`config.mk`:
```
export PLATFORM = ihp-sg13g2
export DESIGN_NAME = ex_ctrl_decode
export DESIGN_NICKNAME = d
export VERILOG_FILES = /design/src/rtl/ex_ctrl_decode.sv
export SDC_FILE = /design/constraint.sdc
export NUM_CORES = 1
export LEC_CHECK = 0
export ABC_CLOCK_PERIOD_IN_PS = 2000
export BUFFER_PORTS_ARGS = -buffer_cell sg13g2_buf_2
export CAP_MARGIN = 15
export CORE_MARGIN = 22
export CORE_UTILIZATION = 40
export DETAILED_ROUTE_END_ITERATION = 12
export PLACE_DENSITY = 0.68
export SLEW_MARGIN = 15
export SYNTH_ARGS = -nofsm -noshare
export SYNTH_HDL_FRONTEND = slang
export SYNTH_SLANG_ARGS = --single-unit
```
`constraint.sdc`:
```
create_clock -name clk -period 2 [get_ports clk]
set_input_delay 0.2 -clock clk [delete_from_list [all_inputs] [get_ports clk]]
set_output_delay 0.2 -clock clk [all_outputs]
set_load 0.005 [all_outputs]
```
`src/rtl/ex_ctrl_decode.sv`:
```
// ID/EX control decode for the execute-stage ALU/shifter, with flag register and RUN/HALTED control.
// Optional build macro FLAG_BYPASS_EN forwards the incoming ALU flags onto flag_n/v/z in the same cycle.
module ex_ctrl_decode #(
  parameter logic [2:0] FLAG_RESET = 3'b000,
  parameter int         SHF_SETS_Z = 1
) (
  input  logic        clk,
  input  logic        rst_n,
  input  logic [15:0] id_instr,
  input  logic        id_valid,
  input  logic        stall,
  input  logic        flush,
  input  logic        alu_n,
  input  logic        alu_v,
  input  logic        alu_z,
  output logic [1:0]  ex_alu_src,
  output logic [2:0]  ex_alu_op,
  output logic [1:0]  ex_shf_op,
  output logic        ex_llb,
  output logic        ex_lhb,
  output logic        ex_as,
  output logic [7:0]  ex_instr8,
  output logic [2:0]  ex_flag_wr,
  output logic        ex_valid,
  output logic        flag_n,
  output logic        flag_v,
  output logic        flag_z,
  output logic        halted
);

  typedef enum logic [0:0] {
    ST_RUN    = 1'b0,
    ST_HALTED = 1'b1
  } state_t;

  typedef struct packed {
    logic [1:0] src;
    logic [2:0] op;
    logic [1:0] shf;
    logic       llb;
    logic       lhb;
    logic       as_sel;
    logic [7:0] instr8;
    logic [2:0] flag_wr;
  } ctrl_t;

  localparam logic [2:0] SHF_MASK = (SHF_SETS_Z != 0) ? 3'b001 : 3'b000;

  state_t     state_r;
  logic       halted_r;
  ctrl_t      ex_r;
  logic       ex_valid_r;
  logic [2:0] flags_r;
  ctrl_t      decode_s;
  ctrl_t      load_ctrl_s;
  logic       load_valid_s;
  logic       is_hlt_s;
  logic       flag_upd_en_s;
  logic [2:0] flags_upd_s;
  logic [2:0] flag_out_s;

  // Opcode to control decode of the ID-stage instruction
  always_comb begin
    decode_s        = '0;
    decode_s.instr8 = id_instr[7:0];
    case (id_instr[15:12])
      4'h0: begin decode_s.src = 2'd1; decode_s.op = 3'b000; decode_s.flag_wr = 3'b111; end
      4'h1: begin decode_s.src = 2'd1; decode_s.op = 3'b001; decode_s.flag_wr = 3'b111; end
      4'h2: begin decode_s.src = 2'd1; decode_s.op = 3'b010; decode_s.flag_wr = 3'b111; end
      4'h3: begin decode_s.src = 2'd1; decode_s.op = 3'b011; decode_s.flag_wr = 3'b001; end
      4'h4: begin decode_s.src = 2'd1; decode_s.op = 3'b100; decode_s.flag_wr = 3'b001; end
      4'h5: begin decode_s.as_sel = 1'b1; decode_s.shf = 2'b00; decode_s.flag_wr = SHF_MASK; end
      4'h6: begin decode_s.as_sel = 1'b1; decode_s.shf = 2'b11; decode_s.flag_wr = SHF_MASK; end
      4'h7: begin decode_s.as_sel = 1'b1; decode_s.shf = 2'b01; decode_s.flag_wr = SHF_MASK; end
      4'h8: begin decode_s.src = 2'd2; end
      4'h9: begin decode_s.src = 2'd2; end
      4'hA: begin decode_s.lhb = 1'b1; end
      4'hB: begin decode_s.as_sel = 1'b1; decode_s.llb = 1'b1; end
      default: begin decode_s.src = 2'd0; end
    endcase
  end

  // Select decoded controls or a bubble for the next ID/EX load
  always_comb begin
    is_hlt_s = (id_instr[15:12] == 4'hF);
    if (id_valid && (state_r == ST_RUN)) begin
      load_ctrl_s  = decode_s;
      load_valid_s = 1'b1;
    end else begin
      load_ctrl_s  = '0;
      load_valid_s = 1'b0;
    end
  end

  // ID/EX pipeline register: reset > flush > stall > load
  always_ff @(posedge clk) begin
    if (!rst_n) begin
      ex_r       <= '0;
      ex_valid_r <= 1'b0;
    end else if (flush) begin
      ex_r       <= '0;
      ex_valid_r <= 1'b0;
    end else if (stall) begin
      ex_r       <= ex_r;
      ex_valid_r <= ex_valid_r;
    end else begin
      ex_r       <= load_ctrl_s;
      ex_valid_r <= load_valid_s;
    end
  end

  // RUN/HALTED state machine; HALTED is left only through reset
  always_ff @(posedge clk) begin
    if (!rst_n) begin
      state_r  <= ST_RUN;
      halted_r <= 1'b0;
    end else begin
      case (state_r)
        ST_RUN: begin
          if (!flush && !stall && id_valid && is_hlt_s) begin
            state_r  <= ST_HALTED;
            halted_r <= 1'b1;
          end else begin
            state_r  <= ST_RUN;
            halted_r <= 1'b0;
          end
        end
        ST_HALTED: begin
          state_r  <= ST_HALTED;
          halted_r <= 1'b1;
        end
        default: begin
          state_r  <= ST_RUN;
          halted_r <= 1'b0;
        end
      endcase
    end
  end

  // Masked merge of returned ALU flags; flush does not gate the EX-side update
  always_comb begin
    flag_upd_en_s = ex_valid_r && !stall;
    flags_upd_s   = (flags_r & ~ex_r.flag_wr) | ({alu_n, alu_v, alu_z} & ex_r.flag_wr);
  end

  // Architectural flag register {N,V,Z}
  always_ff @(posedge clk) begin
    if (!rst_n) begin
      flags_r <= FLAG_RESET;
    end else if (flag_upd_en_s) begin
      flags_r <= flags_upd_s;
    end else begin
      flags_r <= flags_r;
    end
  end

  // Flag output view, optionally forwarding the in-flight update
  always_comb begin
    flag_out_s = flags_r;
`ifdef FLAG_BYPASS_EN
    if (flag_upd_en_s) begin
      flag_out_s = flags_upd_s;
    end else begin
      flag_out_s = flags_r;
    end
`endif
  end

  assign ex_alu_src = ex_r.src;
  assign ex_alu_op  = ex_r.op;
  assign ex_shf_op  = ex_r.shf;
  assign ex_llb     = ex_r.llb;
  assign ex_lhb     = ex_r.lhb;
  assign ex_as      = ex_r.as_sel;
  assign ex_instr8  = ex_r.instr8;
  assign ex_flag_wr = ex_r.flag_wr;
  assign ex_valid   = ex_valid_r;
  assign flag_n     = flag_out_s[2];
  assign flag_v     = flag_out_s[1];
  assign flag_z     = flag_out_s[0];
  assign halted     = halted_r;

endmodule

```
# --- Word level (Yosys, flattened, before mapping) ---
# Cells that the tools add are included.
classes:
  magnitude_cmp: 0
  n_mul: 0
  shift: 0
  n_eq_ne: 12
  bitwise: 6
  n_mux: 11
  add_sub_neg: 0
  n_reduce_logical: 14
  div_mod_pow: 0
op_table:
  columns: ["op", "n"]
  rows:
  - ["$mux W21", 1]
  - ["$eq A4 B4 Y1 const B", 5]
  - ["$eq A4 B3 Y1 const B", 4]
  - ["$pmux W3 S4", 1]
  - ["$reduce_or A5 Y1", 2]
  - ["$eq A4 B2 Y1 const B", 2]
  - ["$pmux W2 S2", 2]
  - ["$and A3 B3 Y3", 2]
  - ["$pmux W3 S2", 1]
  - ["$logic_and A1 B1 Y1", 5]
  - ["$mux W1", 5]
  - ["$eq A4 B1 Y1 const B", 1]
  - ["$logic_not A4 Y1", 1]
  - ["$reduce_or A2 Y1", 2]
  - ["$reduce_or A4 Y1", 1]
  - ["$not A3 Y3", 1]
  - ["$or A3 B3 Y3", 1]
  - ["$reduce_or A3 Y1", 1]
  - ["$logic_not A1 Y1", 2]
  - ["$not A1 Y1", 2]
  - ["$pmux W1 S2", 1]
totals:
  ram_bits: 0
  memories: 0
  rom_bits: 0
  latchBits: 0
  regBits: 26
  word_cells: 54

# --- Depth between registers and ports, before layout ---
# Gate-level depths: netlist (run 1).
logic_depth:
  depth_word: 6
  mapped_depth: 4
  mapped_depth_nobuf: 4

# --- Worst setup path before layout (run 1) ---
# No wires, ideal clock.
synth_timing:
  kind: "reg-to-reg"
  from: "reg halted (netlist name)"
  to: "reg ex_r, in the netlist ex_llb"
  setup_ns: 0.127
  t_arrival_ns: 0.609
  required_time_ns: 1.873
  path_slack_ns: 1.265
  n_path_buf: 0
  stages_incl_launch_ff: 5
  period_less_slack_ns: 0.735
  cell_sequence: "dfrbpq_1 nand2b_2 nor3_2 nand3_1 a21oi_1"
synth_rtl:
  columns: ["element", "line", "rtl"]
  rows:
  - ["to (signal assigned)", "104", "ex_r <= ex_r;"]
  - ["to (signal assigned)", "107", "ex_r <= load_ctrl_s;"]
  - ["to (decl)", "51", "ctrl_t ex_r;"]

# --- Final worst setup path (run 1) ---
layout_timing:
  from: "in rst_n"
  to: "reg ex_r, in the netlist ex_instr8[1]"
layout_between:
  elab_chain_cells: 2
layout_lines:
  columns: ["element", "line", "rtl"]
  rows:
  - ["from (decl)", "8", "input logic rst_n,"]
  - ["$not A1 Y1 (no source line)", null, null]
  - ["$reduce_or A2 Y1 (no source line)", null, null]
# No other way between the ends.
# A chain may end at the register's enable or synchronous reset.

==> out/qor.tcl, run 1 <==
set qor(run_status) {finished clean}
set qor(drv_fanout) 0
set qor(worst_r2r_path_depth) 5
set qor(cp.required_ns) 2.07
set qor(mappedNetlistArea_sq_um) 2010
set qor(yosys.area.top_type_share_pct) 60.9
set qor(power_density_nw_per_um2) 353
set qor(hp-start) {rst_n}
set qor(avgRoutedWirePerCell_um) 23.7
set qor(cts-hold-fix-buffers) 0
set qor(cts_inserted_buffers) 5
set qor(final_setup_skew_ns) 0.00220
set qor(post-route-cell-area_sq_um) 2690
set qor(port_buffers) 45
set qor(worst-endpoint-arrival_ns) 1.01
set qor(vdd_ir_drop_max_v) 0.00219
set qor(antenna-diode-count) 0
set qor(detailedRoute.firstIterationViolations) 105
set qor(routabilityCongestion) 0.521
set qor(finalCoreUtilization_pct) 56.1
set qor(antenna_found_initial) 0
set qor(initial_utilization_pct) 41.9
set qor(drive_gt1_share_pct) 29.4
set qor(grt.metal3_usage_pct) 7.10
set qor(detailedRoute.firstPassIterationCount) 4
set qor(worst_hold_path.num_cells) 2
set qor(timing.slew.headroom_pct) 92.2
set qor(worstPathBufferInverterCount) 4
set qor(clockBufferDepth) 2
set qor(core_area_sq_um) 4800
set qor(post_cts.resized_instances) 0
set qor(rsz0062_at_grt) {no}
set qor(grt_pass1_vias) 1017
set qor(clock-sinks) 25
set qor(timing_worst_slew_pin_value_ns) 0.196
set qor(post_synth_num_cell_types) 23
set qor(critical_path_depth) 6
set qor(timing.hold.worst.class) {in2reg}
set qor(finalMaxSlewViolations) 0
set qor(floorplan.die_area_sq_um) 13200
set qor(die_height_um) 115
set qor(share_seq_of_total_power_pct) 72.0
set qor(startpoint_type) {input port}
set qor(global_route.usage.metal4_pct) 0
set qor(startpoint_to_endpoint_class_of_the_critical_path) {in2reg}
set qor(grt_overflow) 0
set qor(placementRows) 18
set qor(pin_count_of_the_biggest_net_entering_global_routing) 9
set qor(clk_root_buffer_cell) {sg13g2_buf_4}
set qor(post_synth.cell_area_avg_sq_um) 18.6
set qor(buffer_count_from_post_cts_setup_fixing) 0
set qor(clock_tree_from_tritoncts) {done}
set qor(num-fill-cells) 276
set qor(fin_setup_tns_ns) 0
set qor(crit_path_cell_trace) {buf_2 > nand2b_1 > buf_1 > buf_1 > buf_1 > nor2_1}
set qor(htreeDepth) 2
set qor(timing.final.hold_violations) 0
set qor(crit_path_end_kind) {register}
set qor(swShare_pct) 15.5
set qor(power.internal_mw) 0.802
set qor(post_synth_inst_count) 108
set qor(postSynthRegisterBits) 25
set qor(detailedPlacementHpwl_mm) 3.70
set qor(routed_wirelength_mm) 4.44
set qor(grt_pass1_wl_mm) 6.70
set qor(syn2layout_area_growth_pct) 33.8
set qor(cap_viol_max_count) 0
set qor(detail_route.vias_per_cell) 5.13
set qor(via_count) 959
set qor(worst_r2r_startpoint) {halted}
set qor(post_synth_main_area_contributors) {sg13g2_dfrbpq_1 61%, sg13g2_a22oi_1 9.2%, sg13g2_nor2_1 7.2%, sg13g2_mux2_1 2.7%, sg13g2_nand2_1 2.5%}
set qor(critical_path.top_delay_family) {buffers and inverters}
set qor(finish.net_count) 210
set qor(grt_usage_pct) 4.92
set qor(critPathMaxFanout) 7
set qor(sequential_share_of_the_synthesized_area_pct) 60.9
set qor(place_area_sq_um) 2600
set qor(ys.warnings.count) 1
set qor(worstSetupStartpoint) {rst_n}
set qor(detail_route.drc_violations) 0
set qor(n_tap_cell) 0
set qor(period_needed_ns) 0.939
set qor(maxClockFrequency_ghz) 1.07
set qor(netlist.top_cell.by_area) {sg13g2_dfrbpq_1}
set qor(final_setup_violation_count) 0
set qor(critical-path-max-stage-delay_ns) 0.17
set qor(power_frac_comb_pct) 6.2
set qor(min_period_over_period_pct) 46.9
set qor(netSwitchingPower_mw) 0.147
set qor(drtAntennaViolNets) 0
set qor(metal2_usage_pct) 13.4
set qor(cpMaxStageDelayCell) {sg13g2_nand2b_1}
set qor(io_pins) 50
set qor(crit_path_frequent_cell) {sg13g2_buf_1}
set qor(global_route.peak_usage_layer) {Metal2}
set qor(worst_skew_pair.late_latency_ns) 0.19
set qor(die-width_um) 115
set qor(clockPowerShare_pct) 21.8
set qor(clkSlewWorstSetupHoldPaths_ns) 0.05
set qor(total_leakage_power_nw) 143
cell type report:
class                      count  area [sq um]  share of cell area (%)
clock buffer                   5          72.6                    2.70
sequential                    25          1220                    45.5
inverter                       2          10.9                   0.404
clock inverter                 3          16.3                   0.606
timing repair buffer          53           466                    17.3
multi-input combinational     74           720                    26.8
tie                           25           181                    6.74
stage by stage:
stage | hold WS [ns] | setup slack [ns] | instances | total power, mW
finish | 0.185 | 1.06 | 187 | 0.949
floorplan | 0.285 | 1.26 | 132 | 0.722
global placement | 0.288 | 0.901 | 179 | 0.749
global route | 0.182 | 0.983 | 187 | 0.977
CTS | 0.181 | 1.07 | 187 | 0.955
detailed placement | 0.293 | 0.862 | 179 | 0.750
layout by cell type, fill, tap and decap left out:
cell type        count
sg13g2_a21o_1        1
sg13g2_a21oi_1       3
sg13g2_a221oi_1      1
sg13g2_a22oi_1      17
sg13g2_and2_1        3
sg13g2_buf_1         8
sg13g2_buf_2        45
sg13g2_buf_4         5
sg13g2_dfrbpq_1     25
sg13g2_inv_1         5
sg13g2_mux2_1        3
sg13g2_nand2_1       7
sg13g2_nand2b_1      3
sg13g2_nand2b_2      1
sg13g2_nand3_1       1
sg13g2_nor2_1       20
sg13g2_nor2_2        2
sg13g2_nor2b_1       4
sg13g2_nor3_1        3
sg13g2_nor3_2        1
sg13g2_nor4_1        1
sg13g2_nor4_2        1
sg13g2_o21ai_1       2
sg13g2_tiehi        25
worst reg2reg max path, stage by stage (launching register included):
cell and delay, ns:
sg13g2_dfrbpq_1 0.19, sg13g2_nand2b_2 0.18, sg13g2_nor2_2 0.11, sg13g2_buf_1 0.16, sg13g2_a22oi_1 0.08, sg13g2_nor2_1 0.07
power by group through the flow:
stage               logic, mW  registers (mW)  clock network [mW]
floorplan              0.0289           0.693                   0
finish                 0.0586           0.683               0.207
detailed placement     0.0574           0.693                   0
CTS                    0.0576           0.683               0.215
global placement       0.0559           0.693                   0
global route           0.0660           0.683               0.228
cells in the mapped netlist, drive strengths merged:
cell / n
o21ai: 2
tiehi: 1
mux2: 3
a21o: 1
nor3: 4
nor2b: 4
a21oi: 3
nand2: 7
nor2: 22
a221oi: 1
nand3: 1
and2: 3
nor4: 2
dfrbpq: 25
buf: 6
inv: 2
a22oi: 17
nand2b: 4
per-layer routing:
| metal | vias to the layer above | wire length (um) |
|---|---|---|
| Metal1 | 529 | - |
| Metal3 | 16 | 1930 |
| Metal2 | 414 | 2460 |
| Metal4 | 0 | 49 |
| Metal5 | - | 0 |
state kept, by name, summed over array words and instances, names as in the netlist:
signal      flops
halted          1
ex_alu_op       3
ex_alu_src      2
ex_instr8       8
ex_llb          1
flag_out_s      3
ex_flag_wr      2
ex_as           1
ex_lhb          1
ex_shf_op       2
ex_valid        1
kinds of logic (layout without fill, tap and decap cells):
logic type / after synthesis / after routing / synth area share [%]
AO/OA/AOI/OAI: 24 / 24 / 12.8
buffers and inverters: 8 / 63 / 2.98
flip-flops: 25 / 25 / 60.9
multiplexers: 3 / 3 / 2.71
other: 1 / 25 / 0.361
AND/OR/NAND/NOR: 47 / 47 / 20.3
worst paths after layout:
path | to | slack, ns
min reg2reg | ex_as | 0.30
max | ex_instr8[1] | 1.06
min | flag_out_s[0] | 0.19
max reg2reg | ex_instr8[1] | 1.09
Note: power is estimated with default switching activity, not from simulation.
==> run 2: changes to the inputs <==
--- a/config.mk
+++ b/config.mk
@@ -5,7 +5,7 @@
 export SDC_FILE = /design/constraint.sdc
 export NUM_CORES = 1
 export LEC_CHECK = 0
-export ABC_CLOCK_PERIOD_IN_PS = 2000
+export ABC_CLOCK_PERIOD_IN_PS = 900
 export BUFFER_PORTS_ARGS = -buffer_cell sg13g2_buf_2
 export CAP_MARGIN = 15
 export CORE_MARGIN = 22
==> constraint.sdc (replaced) <==
create_clock -name clk -period 0.9 [get_ports clk]
set_input_delay 0.09 -clock clk [delete_from_list [all_inputs] [get_ports clk]]
set_output_delay 0.09 -clock clk [all_outputs]
set_load 0.005 [all_outputs]
==> run 2 against run 1 <==
  * First-iteration DRC count decreased by 16%
  * Largest power group unchanged
  * Clock-buffer cell count did not move
  * Combinational power increased by 140%
  * Critical path type is now reg2reg
  * Critical endpoint is now ex_alu_src[0]
  * Worst setup slack lost 1.0 ns
  * Hold slack worse by 0.11 ns
==> out/qor.tcl, run 2 (same netlist as run 1, synthesis figures left out) <==
set qor(detailedRoute.firstPassIterationCount) 4
set qor(final_setup_violation_count) 0
set qor(detail_route.drc_violations) 0
set qor(critical_path.top_delay_family) {simple AND/OR/NAND/NOR gates}
set qor(startpoint_to_endpoint_class_of_the_critical_path) {reg2reg}
set qor(cp.required_ns) 0.98
set qor(worst-endpoint-arrival_ns) 0.93
set qor(total_leakage_power_nw) 140
set qor(finish.net_count) 214
set qor(vdd_ir_drop_max_v) 0.0105
set qor(min_period_over_period_pct) 95.4
set qor(port_buffers) 45
set qor(clockBufferDepth) 2
set qor(routed_wirelength_mm) 4.61
set qor(startpoint_type) {register}
set qor(largest_register_ffs) 8
set qor(post-place-ws_ns) 0.0235
set qor(critPathMaxFanout) 6
set qor(run_status) {finished clean}
set qor(finalMaxSlewViolations) 0
set qor(layout_setup_ws_ns) 0.0412
set qor(post-route-cell-area_sq_um) 2740
set qor(pin_count_of_the_biggest_net_entering_global_routing) 9
set qor(final_setup_skew_ns) 0.00374
set qor(io_pins) 50
set qor(critical-path-max-stage-delay_ns) 0.21
set qor(grt_pass1_wl_mm) 7.12
set qor(n_tap_cell) 0
set qor(crit_path_end_kind) {register}
set qor(clkSlewWorstSetupHoldPaths_ns) 0.05
set qor(cts_inserted_buffers) 5
set qor(grt_usage_pct) 5.14
set qor(detailedPlacementHpwl_mm) 3.85
set qor(grt_pass1_vias) 1120
set qor(num-fill-cells) 273
set qor(die-width_um) 115
set qor(layout_commonest_cell) {sg13g2_buf_2}
set qor(clock_tree_from_tritoncts) {done}
set qor(floorplan.die_area_sq_um) 13200
set qor(grt_overflow) 0
set qor(cap_viol_max_count) 0
set qor(timing.final.hold_violations) 0
set qor(htreeDepth) 2
set qor(worst_hold_slack_ns) 0.0765
set qor(place_area_sq_um) 2620
set qor(crit_path_cell_trace) {nand2b_2 > nor3_1 > a22oi_1 > nor2_1}
set qor(initial_utilization_pct) 41.9
set qor(timing_worst_slew_pin_value_ns) 0.209
set qor(worst_skew_pair.late_latency_ns) 0.19
set qor(die_height_um) 115
set qor(drive_gt1_share_pct) 31.4
set qor(routabilityCongestion) 0.521
set qor(syn2layout_area_growth_pct) 36.1
set qor(placementRows) 18
set qor(mostFrequentLayoutCells) {47 x sg13g2_buf_2, 25 x sg13g2_tiehi, 24 x sg13g2_dfrbpq_1}
set qor(clock-sinks) 25
set qor(fin_setup_tns_ns) 0
set qor(drv_fanout) 0
set qor(via_count) 1031
set qor(power_density_nw_per_um2) 773
set qor(detailedRoute.firstIterationViolations) 88
set qor(timing.slew.headroom_pct) 91.7
set qor(clk_root_buffer_cell) {sg13g2_buf_4}
set qor(finalCoreUtilization_pct) 57.0
set qor(seqCellArea_sq_um) 1230
set qor(detail_route.vias_per_cell) 5.40
set qor(cts-hold-fix-buffers) 0
set qor(avgRoutedWirePerCell_um) 24.1
set qor(period_needed_ns) 0.859
set qor(drtAntennaViolNets) 0
set qor(antenna_found_initial) 0
set qor(antenna-diode-count) 0
set qor(timing.hold.worst.class) {in2reg}
set qor(multi_input_area_sq_um) 724
set qor(core_area_sq_um) 4800
set qor(cpMaxStageDelayCell) {sg13g2_nor3_1}
set qor(maxClockFrequency_ghz) 1.16
set qor(rsz0062_at_grt) {yes}
set qor(worstPathBufferInverterCount) 0
==> run 2: changes by cell type in the layout (fill, tap and decap cells not counted) <==
cell	before	now
sg13g2_nor2_2	2	3
sg13g2_buf_2	45	47
sg13g2_dfrbpq_2	0	1
sg13g2_buf_1	8	9
sg13g2_buf_4	5	6
sg13g2_dfrbpq_1	25	24
sg13g2_nor2_1	20	19
==> run 2: metal layers <==
layer	wire length [um]	track usage (%)	up-vias
Metal1	-	-	536
Metal2	2520	13.8	477
Metal3	2020	7.55	18
Metal4	70	0	0
Metal5	0	0	-
==> run 2: timing repair <==
| action | in CTS | in global routing |
|---|---|---|
| gates resized for setup | 0 | 4 |
| setup endpoints to repair | 1 | 13 |
| pin swaps | 0 | 3 |
| setup buffers | 1 | 1 |
==> run 2: power breakdown <==
group,internal [mW],switching (mW)
sequential,1.51,0.00477
combinational,0.0568,0.0828
clock,0.215,0.241
==> run 2: through the flow <==
stage | std cells | total power [mW]
2_1_floorplan | 132 | 1.60
3_3_place_gp | 181 | 1.67
3_5_place_dp | 181 | 1.67
4_1_cts | 190 | 2.13
5_1_grt | 191 | 2.19
6_report | 191 | 2.12
==> run 2: final cells by class <==
class	count	share of cell area (%)
sequential	25	44.8
multi-input combinational	74	26.4
timing repair buffer	57	18.5
clock inverter	3	0.596
tie	25	6.63
clock buffer	5	2.65
inverter	2	0.398
==> run 2: path summary, 6_finish.rpt <==
| path | startpoint | depth (start not counted) | end | slack [ns] |
|---|---|---|---|---|
| worst min-delay path | rst_n | 2 | flag_out_s[0] | 0.08 |
| worst max-delay path | halted | 4 | ex_alu_src[0] | 0.04 |
| worst max register to register | halted | 4 | ex_alu_src[0] | 0.04 |
| worst min register to register | ex_as | 2 | ex_as | 0.31 |
==> run 2: worst register-to-register path: cells and delay by family, from the launching register on <==
kind | cells | stage delay (ns)
and+or+nand+nor | 3 | 0.45
AOI/OAI and AO/OA | 1 | 0.10
DFF | 1 | 0.20
==> run 3: changes to the inputs <==
--- a/config.mk
+++ b/config.mk
@@ -10,6 +10,7 @@
 export CAP_MARGIN = 15
 export CORE_MARGIN = 22
 export CORE_UTILIZATION = 40
+export CTS_CLUSTER_DIAMETER = 30
 export DETAILED_ROUTE_END_ITERATION = 12
 export PLACE_DENSITY = 0.68
 export SLEW_MARGIN = 15
==> constraint.sdc (replaced) <==
create_clock -name clk -period 0.9 [get_ports clk]
set_input_delay 0.27 -clock clk [delete_from_list [all_inputs] [get_ports clk]]
set_output_delay 0.27 -clock clk [all_outputs]
set_load 0.005 [all_outputs]
==> run 3 against run 2 <==
  * Non-clock buffer count grew 6
  * Combinational power is 6% higher
  * Clock-buffer cell count unchanged
  * Critical path type unchanged
  * Register-to-register slack about the same
  * Wire length shrank 1.4%
  * Design area increased by 2.5%
  * Die area unchanged
  * Flip-flop and latch count unchanged
  * Worst setup slack got worse by 0.0091 ns
  * Clock skew grew 0.00093 ns
  * Clock power is essentially flat
==> out/qor.tcl, run 3 (same netlist as run 1, synthesis figures left out) <==
set qor(run_status) {finished clean}
set qor(r2r_setup_slack_ns) 0.03
set qor(metal4RoutedLength_um) 17
set qor(die_height_um) 115
set qor(clockBufferDepth) 2
set qor(clkSlewWorstSetupHoldPaths_ns) 0.05
set qor(placementRows) 18
set qor(final_setup_violation_count) 0
set qor(drtAntennaViolNets) 0
set qor(initial_utilization_pct) 41.9
set qor(clk_root_buffer_cell) {sg13g2_buf_4}
set qor(post-route-cell-area_sq_um) 2810
set qor(finalMaxSlewViolations) 0
set qor(antenna_found_initial) 0
set qor(power_frac_comb_pct) 7.0
set qor(swShare_pct) 15.5
set qor(worst_hold_path.num_cells) 2
set qor(timing_worst_slew_pin_value_ns) 0.190
set qor(worst-endpoint-arrival_ns) 0.94
set qor(worst_r2r_startpoint) {halted}
set qor(largest_register_ffs) 8
set qor(top_layer_used) {Metal4}
set qor(grt_pass1_vias) 1096
set qor(regToRegEndpoint) {ex_llb}
set qor(clockPowerShare_pct) 21.4
set qor(detailedPlacementHpwl_mm) 3.77
set qor(netSwitchingPower_mw) 0.329
set qor(routabilityCongestion) 0.521
set qor(avgRoutedWirePerCell_um) 23.1
set qor(timing.hold.worst.class) {in2reg}
set qor(share_seq_of_total_power_pct) 71.5
set qor(die-width_um) 115
set qor(worst_hold_slack_ns) 0.254
set qor(layout_commonest_cell) {sg13g2_buf_2}
set qor(detailedRoute.firstPassIterationCount) 3
set qor(drv_fanout) 0
set qor(core_area_sq_um) 4800
set qor(period_needed_ns) 0.868
set qor(pin_count_of_the_biggest_net_entering_global_routing) 9
set qor(routed_wirelength_mm) 4.54
set qor(dr_wl_metal3_mm) 2.01
set qor(num-fill-cells) 274
set qor(final_setup_skew_ns) 0.00468
set qor(maxClockFrequency_ghz) 1.15
set qor(startpoint_to_endpoint_class_of_the_critical_path) {reg2reg}
set qor(port_buffers) 45
set qor(grt_pass1_wl_mm) 6.88
set qor(n_tap_cell) 0
set qor(startpoint_type) {register}
set qor(detail_route.vias_per_cell) 5.03
set qor(timing.final.hold_violations) 0
set qor(timing.hold.worst_endpoint) {flag_out_s[0]}
set qor(clock_tree_from_tritoncts) {done}
set qor(vdd_ir_drop_max_v) 0.00540
set qor(clock-sinks) 25
set qor(metal2Wirelength_mm) 2.52
set qor(design_power_total_mw) 2.12
set qor(htreeDepth) 2
set qor(cap_viol_max_count) 0
set qor(finish.net_count) 220
set qor(grt_overflow) 0
set qor(grt_usage_pct) 5.03
set qor(detail_route.drc_violations) 0
set qor(detailedRoute.firstIterationViolations) 75
set qor(timing.slew.headroom_pct) 92.4
set qor(hp-start) {rst_n}
set qor(total_leakage_power_nw) 138
set qor(worst_skew_pair.late_latency_ns) 0.19
set qor(cts_inserted_buffers) 5
set qor(io_pins) 50
set qor(min_period_over_period_pct) 96.4
set qor(place_area_sq_um) 2680
set qor(cp.required_ns) 0.98
set qor(power_density_nw_per_um2) 756
set qor(worst_r2r_path_depth) 5
set qor(crit_path_end_kind) {register}
set qor(critPathMaxFanout) 6
set qor(mostFrequentLayoutCells) {50 x sg13g2_buf_2, 25 x sg13g2_tiehi, 24 x sg13g2_dfrbpq_1}
set qor(via_count) 991
set qor(drive_gt1_share_pct) 32.5
set qor(rsz0062_at_grt) {yes}
set qor(syn2layout_area_growth_pct) 39.5
set qor(power.internal_mw) 1.79
set qor(floorplan.die_area_sq_um) 13200
set qor(antenna-diode-count) 0
[run 3: power by group through the flow]
stage	Clock [mW]	Combinational, mW	Sequential (mW)
floorplan	0	0.0642	1.54
global placement	0	0.137	1.54
detailed placement	0	0.143	1.54
CTS	0.472	0.143	1.52
global route	0.509	0.167	1.52
finish	0.455	0.149	1.52
[run 3: timing repair]
action,4_1_cts,5_1_grt
hold endpoints to repair,0,0
endpoints found under the setup margin,0,10
setup buffers,0,4
gates resized for setup,0,2
hold buffers,0,0
[run 3: layout make-up]
type | count | area, sq um | share of cell area [%]
clock buffer | 5 | 72.6 | 2.59
clock inverter | 3 | 16.3 | 0.582
inverter | 2 | 10.9 | 0.388
multi-input combinational | 74 | 728 | 25.9
sequential | 25 | 1230 | 43.7
tie | 25 | 181 | 6.46
timing repair buffer | 63 | 572 | 20.4
[run 3: routing by layer]
layer / track usage, % / vias to the layer above
Metal5: 0 / -
Metal4: 0 / 0
Metal3: 7.97 / 8
Metal2: 12.8 / 433
Metal1: - / 550
[run 3: worst max path at each step]
| stage | startpoint | end | slack (ns) | cells past startpoint |
|---|---|---|---|---|
| after CTS | halted | ex_alu_src[0] | 0.02 | 4 |
| after global placement | id_valid | ex_alu_src[0] | -0.03 | 5 |
| after global routing | halted | ex_llb | -0.02 | 5 |
| final | halted | ex_llb | 0.03 | 5 |
| after floorplan | stall | ex_flag_wr[1] | 0.10 | 4 |
| after detailed placement | stall | ex_instr8[4] | -0.07 | 6 |
[run 3: worst max-delay path: stages, from the launching register on]
cell and delay (ns):
sg13g2_dfrbpq_2 0.19, sg13g2_nand2b_2 0.16, sg13g2_buf_1 0.10, sg13g2_nor3_2 0.13
sg13g2_nand3_1 0.10, sg13g2_a21oi_1 0.07
[run 3: through the flow]
step           setup WS [ns]  instances  util, %  TNS (ns)
2_1_floorplan          0.101        132        -         0
3_3_place_gp         -0.0253        185     55.8    -0.213
3_5_place_dp         -0.0700        185     55.8    -0.641
4_1_cts               0.0205        193     57.7         0
5_1_grt              -0.0210        197     58.5   -0.0586
6_report              0.0321        197     58.5         0
